### config.mk
export PLATFORM = asap7
export DESIGN_NAME = core_inst_decoder
export DESIGN_NICKNAME = d
export VERILOG_FILES = /design/src/rtl/core_inst_pkg.sv /design/src/rtl/core_inst_sram_strobe.sv /design/src/rtl/core_inst_decoder.sv
export SDC_FILE = /design/constraint.sdc
export NUM_CORES = 1
export LEC_CHECK = 0
export BUFFER_PORTS_ARGS = -buffer_cell BUFx4_ASAP7_75t_R
export CORE_UTILIZATION = 40
export CORNER = BC
export CTS_CLUSTER_SIZE = 14
export DETAILED_ROUTE_END_ITERATION = 16
export PLACE_DENSITY = 0.66
export SLEW_MARGIN = 25
export SYNTH_ARGS = -nofsm -noshare
export SYNTH_HDL_FRONTEND = slang
export SYNTH_SLANG_ARGS = --single-unit
### constraint.sdc
# times in ps, capacitances in fF
create_clock -name clk -period 240 [get_ports clk]
set_input_delay 48 -clock clk [delete_from_list [all_inputs] [get_ports clk]]
set_output_delay 48 -clock clk [all_outputs]
set_load 2 [all_outputs]
### src/rtl/core_inst_pkg.sv
// -----------------------------------------------------------------------------
// core_inst_pkg
// Shared definitions for the per-core instruction decoder:
//   - instruction field widths and bit positions of the 21-bit core word
//   - packed struct overlay of the instruction word
//   - phase (FSM state) encoding
//   - protocol error codes
// -----------------------------------------------------------------------------
package core_inst_pkg;

  // Field widths
  localparam int INST_W = 21;
  localparam int ADDR_W = 4;
  localparam int SFP_W  = 4;

  // Bit positions inside the instruction word
  localparam int BIT_WRITE_BACK  = 20;
  localparam int BIT_FIFO_EXT_RD = 19;
  localparam int BIT_ACC         = 18;
  localparam int BIT_DIV         = 17;
  localparam int BIT_OFIFO_RD    = 16;
  localparam int VNMEM_ADD_MSB   = 15;
  localparam int VNMEM_ADD_LSB   = 12;
  localparam int PMEM_ADD_MSB    = 11;
  localparam int PMEM_ADD_LSB    = 8;
  localparam int BIT_EXECUTE     = 7;
  localparam int BIT_LOAD        = 6;
  localparam int BIT_VMEM_RD     = 5;
  localparam int BIT_VMEM_WR     = 4;
  localparam int BIT_NMEM_RD     = 3;
  localparam int BIT_NMEM_WR     = 2;
  localparam int BIT_PMEM_RD     = 1;
  localparam int BIT_PMEM_WR     = 0;

  // Overlay of the instruction word, MSB first
  typedef struct packed {
    logic              write_back;
    logic              fifo_ext_rd;
    logic              acc;
    logic              div;
    logic              ofifo_rd;
    logic [ADDR_W-1:0] vnmem_add;
    logic [ADDR_W-1:0] pmem_add;
    logic              execute;
    logic              load;
    logic              vmem_rd;
    logic              vmem_wr;
    logic              nmem_rd;
    logic              nmem_wr;
    logic              pmem_rd;
    logic              pmem_wr;
  } inst_t;

  // Phase reported on the phase output
  typedef enum logic [2:0] {
    PH_IDLE  = 3'd0,
    PH_LOAD  = 3'd1,
    PH_EXEC  = 3'd2,
    PH_MOVE  = 3'd3,
    PH_READ  = 3'd4,
    PH_WRITE = 3'd5
  } phase_e;

  // Protocol error causes; a lower code wins when several occur together
  typedef enum logic [2:0] {
    ERR_NONE        = 3'd0,
    ERR_RW_CONFLICT = 3'd1,
    ERR_LOAD_EXEC   = 3'd2,
    ERR_OVERLOAD    = 3'd3,
    ERR_POP_NO_MOVE = 3'd4
  } err_e;

endpackage : core_inst_pkg

### src/rtl/core_inst_sram_strobe.sv
// -----------------------------------------------------------------------------
// core_inst_sram_strobe
// Turns one memory's rd/wr request bits and address into registered,
// active-low SRAM strobes. A simultaneous rd and wr is a protocol conflict:
// both strobes are held inactive for that instruction.
//
// Ports:
//   clk, reset   core clock, synchronous active-high reset
//   rd, wr       request bits from the current instruction
//   addr         address field from the current instruction
//   conflict     combinational: rd and wr requested together
//   rd_issued    combinational: a genuine read is launched by this instruction
//   cen, wen     registered chip-enable / write-enable, active low
//   a            registered address
// -----------------------------------------------------------------------------
module core_inst_sram_strobe
  import core_inst_pkg::*;
#(
  parameter int addr_w = 4
) (
  input  logic              clk,
  input  logic              reset,
  input  logic              rd,
  input  logic              wr,
  input  logic [addr_w-1:0] addr,
  output logic              conflict,
  output logic              rd_issued,
  output logic              cen,
  output logic              wen,
  output logic [addr_w-1:0] a
);

  assign conflict  = rd & wr;
  assign rd_issued = rd & ~wr;

  // NOTE: sequential state uses non-blocking (<=) so every register samples
  // pre-edge values regardless of statement order; blocking here would create
  // order-dependent simulation and sim/synth mismatches.
  always_ff @(posedge clk) begin
    if (reset) begin
      cen <= 1'b1;
      wen <= 1'b1;
      a   <= '0;
    end else begin
      cen <= ~(rd | wr) | conflict;
      wen <= ~wr | conflict;
      a   <= addr;
    end
  end

endmodule : core_inst_sram_strobe

### src/rtl/core_inst_decoder.sv
// -----------------------------------------------------------------------------
// core_inst_decoder
// Core-side responder for the 21-bit instruction word from the fullchip host
// or sequencer. Registers the instruction into SRAM strobes for vmem, nmem and
// pmem, aligns MAC load/execute pulses with SRAM read data (Q is valid one
// cycle after the read strobe), reports the phase and flags protocol errors.
//
// Optional feature macro: INST_PERF_CNT_EN adds saturating exec_cnt/move_cnt.
//
// Ports:
//   clk, reset               core clock, synchronous active-high reset
//   inst[20:0]               instruction word (see core_inst_pkg::inst_t)
//   vmem_cen/wen/a           vmem strobes (active low) and address
//   nmem_cen/wen/a           nmem strobes (active low) and address
//   pmem_cen/wen/a           pmem strobes (active low) and address
//   mac_load, load_idx       MAC array latches nmem Q into column load_idx
//   mac_execute              MAC array consumes vmem Q
//   ofifo_rd_o               ofifo pop (registered pass-through)
//   sfp_ctl[3:0]             registered {write_back, fifo_ext_rd, acc, div}
//   phase[2:0]               phase_e encoding
//   proto_err, err_code[2:0] sticky error flag and first error cause
//   exec_cnt, move_cnt       (INST_PERF_CNT_EN only) performance counters
// -----------------------------------------------------------------------------
module core_inst_decoder
  import core_inst_pkg::*;
#(
  parameter int col    = 8,
  parameter int pr     = 8,
  parameter int addr_w = 4,
  parameter int inst_w = 21
) (
  input  logic              clk,
  input  logic              reset,
  input  logic [inst_w-1:0] inst,
  output logic              vmem_cen,
  output logic              vmem_wen,
  output logic [addr_w-1:0] vmem_a,
  output logic              nmem_cen,
  output logic              nmem_wen,
  output logic [addr_w-1:0] nmem_a,
  output logic              pmem_cen,
  output logic              pmem_wen,
  output logic [addr_w-1:0] pmem_a,
  output logic              mac_load,
  output logic [addr_w-1:0] load_idx,
  output logic              mac_execute,
  output logic              ofifo_rd_o,
  output logic [SFP_W-1:0]  sfp_ctl,
  output logic [2:0]        phase,
  output logic              proto_err,
  output logic [2:0]        err_code
`ifdef INST_PERF_CNT_EN
  ,
  output logic [15:0]       exec_cnt,
  output logic [15:0]       move_cnt
`endif
);

  // The field layout is fixed by core_inst_pkg; reject other configurations.
  if (col < 1 || col > (1 << addr_w) || pr < 1 ||
      inst_w != INST_W || addr_w != ADDR_W) begin : g_cfg_check
    $error("core_inst_decoder: unsupported parameter combination");
  end

  localparam logic [addr_w-1:0] COL_LAST = addr_w'(col - 1);

  inst_t d;
  assign d = inst_t'(inst);

  // ---------------------------------------------------------------------------
  // SRAM strobes (1-cycle latency)
  // ---------------------------------------------------------------------------
  logic vmem_conflict, nmem_conflict, pmem_conflict;
  logic vmem_rd_issued, nmem_rd_issued, pmem_rd_issued;

  core_inst_sram_strobe #(.addr_w(addr_w)) u_vmem_strobe (
    .clk       (clk),
    .reset     (reset),
    .rd        (d.vmem_rd),
    .wr        (d.vmem_wr),
    .addr      (d.vnmem_add),
    .conflict  (vmem_conflict),
    .rd_issued (vmem_rd_issued),
    .cen       (vmem_cen),
    .wen       (vmem_wen),
    .a         (vmem_a)
  );

  core_inst_sram_strobe #(.addr_w(addr_w)) u_nmem_strobe (
    .clk       (clk),
    .reset     (reset),
    .rd        (d.nmem_rd),
    .wr        (d.nmem_wr),
    .addr      (d.vnmem_add),
    .conflict  (nmem_conflict),
    .rd_issued (nmem_rd_issued),
    .cen       (nmem_cen),
    .wen       (nmem_wen),
    .a         (nmem_a)
  );

  // pmem reads feed the host path only, so rd_issued is not needed here.
  logic pmem_rd_unused;
  core_inst_sram_strobe #(.addr_w(addr_w)) u_pmem_strobe (
    .clk       (clk),
    .reset     (reset),
    .rd        (d.pmem_rd),
    .wr        (d.pmem_wr),
    .addr      (d.pmem_add),
    .conflict  (pmem_conflict),
    .rd_issued (pmem_rd_issued),
    .cen       (pmem_cen),
    .wen       (pmem_wen),
    .a         (pmem_a)
  );
  assign pmem_rd_unused = pmem_rd_issued;

  // ---------------------------------------------------------------------------
  // Phase, error and load-column bookkeeping
  // ---------------------------------------------------------------------------
  phase_e phase_q, phase_d;
  err_e   err_d;
  logic   ld_pend;    // registered: nmem read for a legal load in flight
  logic   ex_pend;    // registered: vmem read for a legal execute in flight
  logic   load_full;  // all col columns have been loaded this LOAD phase
  logic   full_eff;
  logic   enter_load;
  logic   load_fire;

  // A column index of col-1 currently on the output counts as the last slot.
  assign full_eff   = load_full | (mac_load & (load_idx == COL_LAST));
  assign load_fire  = ld_pend & ~full_eff;
  assign enter_load = (phase_d == PH_LOAD) && (phase_q != PH_LOAD);

  // NOTE: every variable driven here gets a default first, so no path leaves
  // it unassigned and no latch is inferred.
  always_comb begin
    phase_d = PH_IDLE;
    if (d.load)                        phase_d = PH_LOAD;
    else if (d.execute)                phase_d = PH_EXEC;
    else if (d.ofifo_rd && d.pmem_wr)  phase_d = PH_MOVE;
    else if (d.pmem_rd)                phase_d = PH_READ;
    else if (d.vmem_wr || d.nmem_wr || d.pmem_wr) phase_d = PH_WRITE;

    // Written highest code first so the lowest simultaneous cause wins.
    err_d = ERR_NONE;
    if (d.ofifo_rd && !d.pmem_wr) err_d = ERR_POP_NO_MOVE;
    if (ld_pend && full_eff)      err_d = ERR_OVERLOAD;
    if (d.load && d.execute)      err_d = ERR_LOAD_EXEC;
    if (vmem_conflict || nmem_conflict || pmem_conflict) err_d = ERR_RW_CONFLICT;
  end

  always_ff @(posedge clk) begin
    if (reset) begin
      phase_q     <= PH_IDLE;
      ld_pend     <= 1'b0;
      ex_pend     <= 1'b0;
      mac_load    <= 1'b0;
      mac_execute <= 1'b0;
      load_idx    <= '0;
      load_full   <= 1'b0;
      ofifo_rd_o  <= 1'b0;
      sfp_ctl     <= '0;
      proto_err   <= 1'b0;
      err_code    <= ERR_NONE;
    end else begin
      phase_q    <= phase_d;
      ofifo_rd_o <= d.ofifo_rd;
      sfp_ctl    <= {d.write_back, d.fifo_ext_rd, d.acc, d.div};

      // Stage 1: remember which reads belong to a legal load/execute.
      // load+execute together suppresses both pulses.
      ld_pend <= d.load & ~d.execute & nmem_rd_issued;
      ex_pend <= d.execute & ~d.load & vmem_rd_issued;

      // Stage 2: pulse while the SRAM Q of that read is valid.
      mac_load    <= load_fire;
      mac_execute <= ex_pend;

      // load_idx names the column of the pulse on the output, then advances
      // after it; it parks at col-1 and load_full blocks further pulses.
      if (enter_load) begin
        load_idx  <= '0;
        load_full <= 1'b0;
      end else if (mac_load) begin
        if (load_idx == COL_LAST) load_full <= 1'b1;
        else                      load_idx  <= load_idx + addr_w'(1);
      end

      if (!proto_err && err_d != ERR_NONE) begin
        proto_err <= 1'b1;
        err_code  <= err_d;
      end
    end
  end

  assign phase = phase_q;

`ifdef INST_PERF_CNT_EN
  // ---------------------------------------------------------------------------
  // Saturating performance counters
  // ---------------------------------------------------------------------------
  always_ff @(posedge clk) begin
    if (reset) begin
      exec_cnt <= '0;
      move_cnt <= '0;
    end else begin
      if (mac_execute && exec_cnt != 16'hFFFF)       exec_cnt <= exec_cnt + 16'd1;
      if (phase_q == PH_MOVE && move_cnt != 16'hFFFF) move_cnt <= move_cnt + 16'd1;
    end
  end
`endif

endmodule : core_inst_decoder

# After elaboration in Yosys (flattened, before gate mapping)
# Cells that the tools add are included.
[op_classes] bitwise=31 reduce_logical=16 n_addsub=1 eq_ne=3 mux=9
[op_table] op="$mux 3" n=9
[op_table] op="$and 1x1->1" n=11
[op_table] op="$not 1->1" n=10
[op_table] op="$or 1x1->1" n=10
[op_table] op="$logic_and 1x1->1" n=6
[op_table] op="$add 4x1->4 const B" n=1
[op_table] op="$eq 4x3->1 const B" n=1
[op_table] op="$logic_or 1x1->1" n=4
[op_table] op="$reduce_and 2->1" n=2
[op_table] op="$eq 3x1->1 const B" n=1
[op_table] op="$ne 3x1->1 const B" n=1
[op_table] op="$reduce_bool 3->1" n=1
[op_table] op="$logic_not 1->1" n=2
[op_table] op="$reduce_or 2->1" n=1
[totals] output_inout_bits=36 regBits=35 word_cells=79

# Logic depth before layout (Yosys ltp)
# Gate-level depths: netlist of run 1.
[depth] word_depth=10 mapped_depth=5

# By module
# A second synthesis of run 1 with hierarchy kept.
[hier_totals] hier_cells=173 hier_area_um2=22.468
[modules_own_cells] mod="core_inst_decoder" instances=1 area_per_inst_um2=13.239 cells_per_inst=104 seq_area_each_um2=6.124
[modules_own_cells] mod="core_inst_sram_strobe" instances=3 area_per_inst_um2=3.076 cells_per_inst=23 seq_area_each_um2=1.750

# Worst setup path after synthesis of run 1
# Ideal clock, no wire load.
[synth_path] path_kind="register to register" from="register mac_load" to="register err_code[0]" t_arrival_ps=129.7 n_path_buf=0 slack_ps=96.3 setup_time_ps=14.0 path_stages_with_launch=5 period_less_slack_ps=143.7 t_required_ps=226.0 path_cell_list="DFFHQNx1 -> OR3x2 -> OR4x1 -> AND2x2 -> AOI221x1"
[synth_between] elab_chain_len=8
[synth_rtl] item="from (decl)" line="core_inst_decoder.sv:44" rtl="output logic mac_load,"
[synth_rtl] item="from (signal assigned)" line="core_inst_decoder.sv:177" rtl="mac_load <= load_fire;"
[synth_rtl] item="$and 1x1->1 (*)" line="core_inst_decoder.sv:131" rtl="assign full_eff = load_full | (mac_load & (load_idx == COL_LAST));"
[synth_rtl] item="$or 1x1->1 (*)" line="core_inst_decoder.sv:131"
[synth_rtl] item="$logic_and 1x1->1 (*)" line="core_inst_decoder.sv:148" rtl="if (ld_pend && full_eff) err_d = ERR_OVERLOAD;"
[synth_rtl] item="$mux 3 (*)" line="core_inst_decoder.sv:148"
[synth_rtl] item="$mux 3 (*)" line="core_inst_decoder.sv:149" rtl="if (d.load && d.execute) err_d = ERR_LOAD_EXEC;"
[synth_rtl] item="$mux 3 (*)" line="core_inst_decoder.sv:150" rtl="if (vmem_conflict || nmem_conflict || pmem_conflict) err_d = ERR_RW_CONFLICT;"
[synth_rtl] item="$reduce_bool 3->1" line="core_inst_decoder.sv:190" rtl="if (!proto_err && err_d != ERR_NONE) begin"
[synth_rtl] item="$logic_and 1x1->1" line="core_inst_decoder.sv:190"
[synth_rtl] item="to (signal assigned)" line="core_inst_decoder.sv:192" rtl="err_code <= err_d;"
[synth_rtl] item="to (decl)" line="core_inst_decoder.sv:51" rtl="output logic [2:0] err_code"
# Every way passes the cells marked *; elsewhere a longest branch is shown, timed or not.
# A chain may end at the register's enable or synchronous reset.

# Final worst setup path of run 1
[layout_path] from="register load_idx[2]" to="output load_idx[2]"
[layout_rtl] item="from (decl)" line="core_inst_decoder.sv:45" rtl="output logic [addr_w-1:0] load_idx,"
[layout_rtl] item="from (signal assigned)" line="core_inst_decoder.sv:187" rtl="else load_idx <= load_idx + addr_w'(1);"
# No word-level cell between the ends.

==> qor.yml, run 1 <==
status: "finished, final reports clean"
cap_violations: 0
post-cts-setup-buffers: 0
drt_iter0_drc: 23
grt_pass1_vias: 1481
cts-resized-gates: 0
wl_um: 391
ctsLongestPathBuffers: 2
end_kind: "output port"
power.internal_mw: 0.340
p_per_area_nw_per_um2: 16000
ys.warnings.count: 1
pin_count: 59
rsz0062_at_grt: "false"
p_comb_share_pct: 17.8
first_pass_iters: 2
yosys.area.top_type_share_pct: 50.3
power_switching_mw: 0.108
wl_m2_um: 147
grt_start_max_net_pins: 13
diodes: 0
syn-cell-area_um2: 20.3
power_leakage_nw: 17.3
post-route-period-util_pct: 74.4
die_y_um: 9.13
vdd_drop_max_v: 0.00268
place.gp.congestion: 0.506
vias: 1430
worstMarginPinSlew_ps: 60.9
cp.arrival_ps: 131
min_path_type: "in -> reg"
drive_gt1_share_pct: 47.0
clk_latency_ps: 37
path_class: "reg -> out"
worst_setup_path_start_kind: "register"
nNetsFinal: 237
fin_tns_setup_ps: 0
synth.area.top_cells: "DFFHQNx1 (50%), INVx1 (8.6%), AND2x2 (6.5%), OA211x2 (3.4%), BUFx2 (2.9%)"
cts_made_buffers: 5
p_sw_share_pct: 24.0
ys_top_cells_by_count: "INVx1 (40), DFFHQNx1 (35), AND2x2 (15)"
cts.sinks: 35
drv_slew: 0
worstPathMaxFanout: 6
avgSynthCellArea_um2: 0.130
chipWidth_um: 9.13
total_power_mw: 0.447
antenna_left: 0
h-tree-depth: 2
viasPerCell: 5.36
critPathRequiredTime_ps: 192
p_seq_share_pct: 51.7
max_stage_delay_ps: 53
port_buffers: 58
yosys.area.top_type: "DFFHQNx1"
synth.most_common_cell: "INVx1"
cts.clk_slew.worst_paths_ps: 23
clkPwrFrac_pct: 30.5
fin_crit_ps: 179
fp-row-count: 26
m3_length_um: 177
synthCells: 156
ys_seq_elements: 35
synth_ff_type: "DFFHQNx1"
core_area_um2: 49.7
drc: 0
area_growth_pct: 37.8
synth_nets: 179
fin_skew_ps: 2.76
max_clock_freq_mhz: 5600
grt.overflow.total: 0
ctsHoldBuffers: 0
wl_m4_um: 35
grt_pass1_wl_um: 656
cts_tree: "done"
setup_violations: 0
async_reset_ff_share_pct: 0
place_inst: 259
cpMaxStageDelayCell: "DFFHQNx1"
yosysUniqueCellTypes: 29
finalHoldViolations: 0
start_util_pct: 40.9
fin_cells: 267
ys_seq_area_share_pct: 50.3
routedWlPerCell_um: 1.46
die_area_um2: 83.3
cp_cell_sequence: "INVx1 > BUFx4"
grt_use_total_pct: 6.12
dp_hpwl_um: 323
slew_headroom_pct: 81.0
cts_root_buf: "BUFx2"
[power by group through the flow]
stage	logic (mW)	clock network (mW)	registers (mW)
after CTS	0.0804	0.140	0.231
after global routing	0.0832	0.146	0.232
after floorplan	0.0436	0	0.239
after global placement	0.0795	0	0.240
final	0.0796	0.137	0.231
after detailed placement	0.0801	0	0.240
[registers in the layout (all words and copies together), names as in the netlist, 3 cells and up]
register and cells:
err_code 3, load_idx 4, phase 3, sfp_ctl 4, u_pmem_strobe.a 4, u_vmem_strobe.a 4
[worst paths after layout]
check / start / endpoint / slack [ps] / depth (start not counted)
setup reg to reg: mac_load / err_code[0] / 88 / 4
hold / removal: inst[10] / u_pmem_strobe.a[2] / 26 / 2
hold reg to reg: ex_pend / mac_execute / 33 / 1
setup / recovery: load_idx[2] / load_idx[2] / 61 / 2
[routing by layer]
layer	part of all wire (%)	track usage [%]	vias to the layer above
M4	9.0	2.83	40
M1	-	-	601
M2	38	12.2	697
M5	8.2	3.60	0
M7	0	0	-
M3	45	11.5	92
M6	0	0	0
[final cells by class]
cell class / count / area [um^2]
fillers: 258 / 21.7
flip-flops and latches: 35 / 10.2
multi-input cells: 72 / 7.67
repair buffers: 59 / 6.01
inverters: 41 / 1.85
well taps: 52 / 1.52
clock buffers: 8 / 0.744
[worst max-delay path, delay by kind of cell (launching register included)]
family,cells,cell delay [ps]
DFF,1,53
buffers and inverters,2,40
[cell usage in the layout (no fill, tap or decap), types with 2 or more instances in the layout]
cell type | synthesis | routed
NAND2x1 | 5 | 5
AO21x1 | 6 | 6
AND2x2 | 15 | 15
DFFHQNx1 | 35 | 35
AND3x1 | 6 | 6
OA211x2 | 6 | 6
INVx1 | 40 | 40
AOI21x1 | 3 | 3
BUFx2 | 8 | 7
BUFx4 | 0 | 58
OR4x1 | 2 | 2
NOR2x1 | 2 | 2
OA21x2 | 4 | 4
XOR2x2 | 3 | 3
OR3x1 | 6 | 6
[metrics by stage]
step | area (um^2) | utilization, % | hold WS [ps] | setup WS [ps]
finish | 28.0 | 56.4 | 25.6 | 61.4
detailed placement | 27.3 | 54.9 | 33.8 | 54.4
global placement | 27.3 | 54.9 | 33.5 | 56.3
floorplan | 20.3 | - | 32.8 | 96.3
CTS | 28.0 | 56.4 | 24.7 | 60.9
global route | 28.0 | 56.4 | 23.0 | 56.5
[kinds of logic after synthesis]
kind of cell	share of synthesized area [%]
xor gates and xnor gates	2.37
DFF	50.3
AOI/OAI and AO/OA	15.5
and+or+nand+nor	19.9
buffers and inverters	12.0
Note: power is estimated with default switching activity, not from simulation.
==> inputs of run 2 (changes only) <==
- clock period: 240 -> 180 ps (I/O delays scaled with it)
==> run 2 against run 1 <==
Worst hold slack got worse by 14 ps. Combinational power rose by 34%. Sequential power rose by 33%. Via count fell by 1.5%. First-iteration DRC count fell by 17%. Global-route usage fell by 0.16 points. Worst setup slack got worse by 50 ps. Largest power group unchanged. Power rose by 36%. Register-to-register slack got worse by 60 ps. Sequential share of layout area fell by 0.28 points. Clock-buffer cell count fell by 1.
==> qor.yml, run 2 (same netlist as run 1, synthesis figures left out) <==
place.gp.congestion: 0.513  # +1.4%
area_growth_pct: 38.9
rsz0062_at_grt: "false"
fin_tns_setup_ps: 0  # unchanged
vias: 1408  # -1.5%
start_util_pct: 40.9  # unchanged
clk_latency_ps: 38  # about the same
grt_pass1_vias: 1417  # -4.3%
min_path_type: "in -> reg"
chipWidth_um: 9.13  # unchanged
cts_made_buffers: 5  # unchanged
grt_pass1_wl_um: 646  # -1.5%
fin_crit_ps: 168
p_sw_share_pct: 25.1  # +1.0 points
cts_tree: "done"
viasPerCell: 5.23  # -2.3%
p_comb_share_pct: 17.6  # -0.2 points
port_buffers: 58  # unchanged
power_switching_mw: 0.153  # +42%
cts-resized-gates: 0  # unchanged
mostFrequentLayoutCells: "BUFx4 (58), INVx1 (40), DFFHQNx1 (35)"
ctsLongestPathBuffers: 2  # unchanged
grt.overflow.total: 0  # unchanged
post-route-period-util_pct: 93.5
routedWlPerCell_um: 1.40  # -4.3%
die_area_um2: 83.3  # unchanged
r2r_start: "mac_load"
clkPwrFrac_pct: 31.9  # +1.4 points
power.internal_mw: 0.457  # +34%
critPathRequiredTime_ps: 144  # -48 ps
h-tree-depth: 2  # unchanged
startpoint: "proto_err"
dp_hpwl_um: 312  # -3.4%
total_power_mw: 0.610  # +36%
drive_gt1_share_pct: 47.5  # +0.49 points
cts_root_buf: "BUFx2"
vdd_drop_max_v: 0.00533  # +99%
wl_um: 377  # -3.6%
first_pass_iters: 4  # +2
fin_cells: 269  # +0.75%
worst_setup_path_start_kind: "register"
post-cts-setup-buffers: 0  # unchanged
max_clock_freq_mhz: 5940
antenna_left: 0  # unchanged
fin_util_pct: 56.8  # +0.44 points
diodes: 0  # unchanged
end_kind: "output port"
drc: 0  # unchanged
place_inst: 261  # +0.77%
fp-row-count: 26  # unchanged
core_area_um2: 49.7  # unchanged
worstMarginPinSlew_ps: 41.1  # -19.8 ps
p_per_area_nw_per_um2: 21600  # +35%
grt_start_max_net_pins: 13  # unchanged
layout_setup_ws_ps: 11.6  # -49.8 ps
slew_headroom_pct: 87.2  # +6.2 points
ctsHoldBuffers: 0  # unchanged
worstPathMaxFanout: 5  # -1
status: "finished, final reports clean"
cp.arrival_ps: 132  # +2 ps
cts.sinks: 35  # unchanged
p_seq_share_pct: 50.6  # -1.1 points
nNetsFinal: 239  # +0.84%
layout_commonest_cell: "BUFx4"
finalHoldViolations: 0  # unchanged
hold_start: "inst[9]"
cap_violations: 0  # unchanged
drv_slew: 0  # unchanged
die_y_um: 9.13  # unchanged
power_leakage_nw: 17.5  # +1.0%
fin_skew_ps: 3.66  # +0.897 ps
grt_use_total_pct: 5.96  # -0.16 points
place_ws_ps: 27.2  # -27.3 ps
path_class: "reg -> out"
pin_count: 59  # unchanged
setup_violations: 0  # unchanged
cts.clk_slew.worst_paths_ps: 27  # +3 ps
drt_iter0_drc: 19  # -17%
## run 2: cell types whose count changed in the layout (fill, tap and decap cells not counted), sizes merged
cell and delta:
BUF +1, INV +1
## run 2: worst paths after layout
kind / end / slack (ps) / cells past startpoint
setup reg to reg: err_code[0] / 28 / 4
setup / recovery: proto_err / 12 / 2
hold / removal: u_pmem_strobe.a[1] / 12 / 2
hold reg to reg: mac_execute / 34 / 1
## run 2: power by group through the flow
| stage | logic (mW) | registers, mW | clock network (mW) |
|---|---|---|---|
| floorplan | 0.0581 | 0.319 | 0 |
| global placement | 0.107 | 0.319 | 0 |
| detailed placement | 0.108 | 0.320 | 0 |
| CTS | 0.108 | 0.308 | 0.196 |
| global route | 0.112 | 0.309 | 0.205 |
| finish | 0.107 | 0.308 | 0.194 |
## run 2: layer usage
layer  vias up  wire (um)  GRT usage, %
M7           -          0             0
M6           0          0             0
M5           0         27          2.80
M4          37         37          3.40
M3          98        173          11.3
M2         668        138          11.9
M1         605          -             -
## run 2: final cells by class
class	instances	area, um^2
clock buffers	7	0.714
inverters	41	1.85
flip-flops and latches	35	10.2
clock inverters	1	0.0729
repair buffers	61	6.18
well taps	52	1.52
fillers	265	21.4
multi-input cells	72	7.67
## run 2: worst max-delay path, cell delays in order, from the launching register on
cell and delay (ps):
DFFHQNx1 46, INVx1 22, BUFx4 25
## run 2: per-stage QoR
stage | instance area (um^2) | hold WS (ps)
floorplan | 20.3 | 32.8
CTS | 28.2 | 11.6
global placement | 27.4 | 33.3
detailed placement | 27.4 | 33.5
global route | 28.2 | 9.01
finish | 28.2 | 11.6
==> inputs of run 3 (changes only) <==
- PLACE_DENSITY: 0.66 -> 0.65
- SYNTH_HIERARCHICAL: unset -> 1
- SYNTH_MINIMUM_KEEP_SIZE: unset -> 0
==> run 3 against run 2 <==
Clock-buffer cell count did not move. Die area rose by 7.9%. Non-clock buffer count rose by 1. Critical endpoint unchanged.
==> qor.yml, run 3 <==
die_area_um2: 89.9  # +7.9%
r2r_slack_ps: 22  # -6 ps
grt_start_max_net_pins: 13  # unchanged
grt_use_total_pct: 5.63  # -0.33 points
drt_iter0_drc: 29  # +10
first_pass_iters: 3  # -1
worst_setup_path_start_kind: "register"
fin_skew_ps: 2.76  # -0.897 ps
status: "finished, final reports clean"
synthCells: 172  # +10%
fill_cells: 292  # +10%
path_class: "reg -> out"
start_util_pct: 41.2  # +0.30 points
viasPerCell: 5.02  # -4.1%
clk_latency_ps: 38  # about the same
cts.sinks: 39  # +11%
ff2ff_path_depth: 4  # unchanged
max_stage_delay_ps: 54  # +8 ps
wl_um: 376  # -0.27%
chipWidth_um: 9.48  # +3.9%
layout_commonest_cell: "BUFx4"
ys.warnings.count: 35  # +34
avgSynthCellArea_um2: 0.130  # about the same
power_leakage_nw: 19.5  # +11%
slew_headroom_pct: 87.3  # +0.18 points
port_buffers: 58  # unchanged
holdPathEnd: "load_full"
cts_tree: "done"
place.gp.congestion: 0.525  # +2.4%
r2r_start: "load_idx[0]"
hold_path_depth: 2  # unchanged
cts_made_buffers: 5  # unchanged
drive_gt1_share_pct: 49.0  # +1.5 points
max_clock_freq_mhz: 5970  # +0.45%
finalHoldViolations: 0  # unchanged
critPathRequiredTime_ps: 144  # about the same
total_power_mw: 0.657  # +7.8%
drv_slew: 0  # unchanged
p_per_area_nw_per_um2: 21300  # -1.2%
vias: 1470  # +4.4%
end_kind: "output port"
area_growth_pct: 37.5
h-tree-depth: 2  # unchanged
cp_cell_sequence: "INVx1 > BUFx4"
vdd_drop_max_v: 0.00439  # -18%
worstMarginPinSlew_ps: 40.5  # -0.576 ps
min_path_type: "in -> reg"
grt_pass1_vias: 1495  # +5.5%
hold_start: "reset"
ctsLongestPathBuffers: 2  # unchanged
ctsHoldBuffers: 0  # unchanged
synth_nets: 195  # +8.9%
fp-row-count: 27  # +3.8%
cts.clk_slew.worst_paths_ps: 27  # about the same
worstPathMaxFanout: 5  # unchanged
diodes: 0  # unchanged
dp_hpwl_um: 317  # +1.7%
grt_pass1_wl_um: 631  # -2.3%
cap_violations: 0  # unchanged
drc: 0  # unchanged
routedWlPerCell_um: 1.28  # -8.4%
timing.rr.end: "err_code[2]"
cts-resized-gates: 0  # unchanged
post-cts-setup-buffers: 0  # unchanged
core_area_um2: 54.3  # +9.4%
die_y_um: 9.48  # +3.9%
register_area_um2: 11.4  # +11%
nNetsFinal: 261  # +9.2%
antenna_left: 0  # unchanged
mostFrequentLayoutCells: "BUFx4 (58), INVx1 (43), DFFHQNx1 (39)"
cts_root_buf: "BUFx2"
setup_violations: 0  # unchanged
grt.overflow.total: 0  # unchanged
syn-cell-area_um2: 22.4  # +10%
fin_tns_setup_ps: 0  # unchanged
post-route-period-util_pct: 93.1  # -0.42 points
fin_crit_ps: 168  # -0.755 ps
pin_count: 59  # unchanged
cpMaxStageDelayCell: "DFFHQNx1"
rsz0062_at_grt: "false"
multiInputGateArea_um2: 8.54  # +11%
cp.arrival_ps: 132  # about the same
-- run 3: through the flow --
step | hold slack (ps) | worst slack [ps] | cell area [um^2] | instances | util [%]
after detailed placement | 33.3 | 16.3 | 30.0 | 285 | 55.2
final | 11.5 | 12.4 | 30.8 | 293 | 56.7
after floorplan | 32.7 | 26.0 | 22.4 | 172 | -
after CTS | 9.79 | 10.6 | 30.8 | 293 | 56.7
after global placement | 33.2 | 16.7 | 30.0 | 285 | 55.2
after global routing | 8.88 | 6.06 | 30.8 | 293 | 56.7
-- run 3: worst max-delay path, delay by kind of cell, from the launching register on --
family	cells	cell delay (ps)
flip-flops	1	54
buffers and inverters	2	38
-- run 3: layout make-up --
type / instances / area share [%]
Timing Repair Buffer: 62 / 20.4
Sequential cell: 39 / 36.9
Multi-Input combinational cell: 81 / 27.8
Clock buffer: 7 / 2.32
Tap cell: 54 / 5.12
Inverter: 49 / 7.25
Clock inverter: 1 / 0.237
-- run 3: report_power, final --
group / switching (mW) / internal (mW) / leakage [nW] / total [mW]
clock: 0.109 / 0.0916 / 0.582 / 0.201
sequential: 0.00620 / 0.337 / 6.13 / 0.343
combinational: 0.0491 / 0.0640 / 12.8 / 0.113
-- run 3: how the worst max path moves through the flow --
stage | startpoint | end | slack [ps] | depth (start not counted)
3_5_place_dp | inst[0] | err_code[1] | 16 | 6
2_1_floorplan | load_idx[0] | err_code[2] | 26 | 4
5_1_grt | proto_err | proto_err | 6 | 2
4_1_cts | proto_err | proto_err | 11 | 2
3_3_place_gp | inst[0] | err_code[1] | 17 | 6
6_report | proto_err | proto_err | 12 | 2
-- run 3: routing by layer --
metal  global-route usage (%)  wire length (um)  vias up
M5                       4.03                38        2
M2                       11.3               145      685
M6                          0                 0        0
M4                       2.66                33       46
M3                       9.99               158       88
M1                          -                 -      649
M7                          0                 0        -
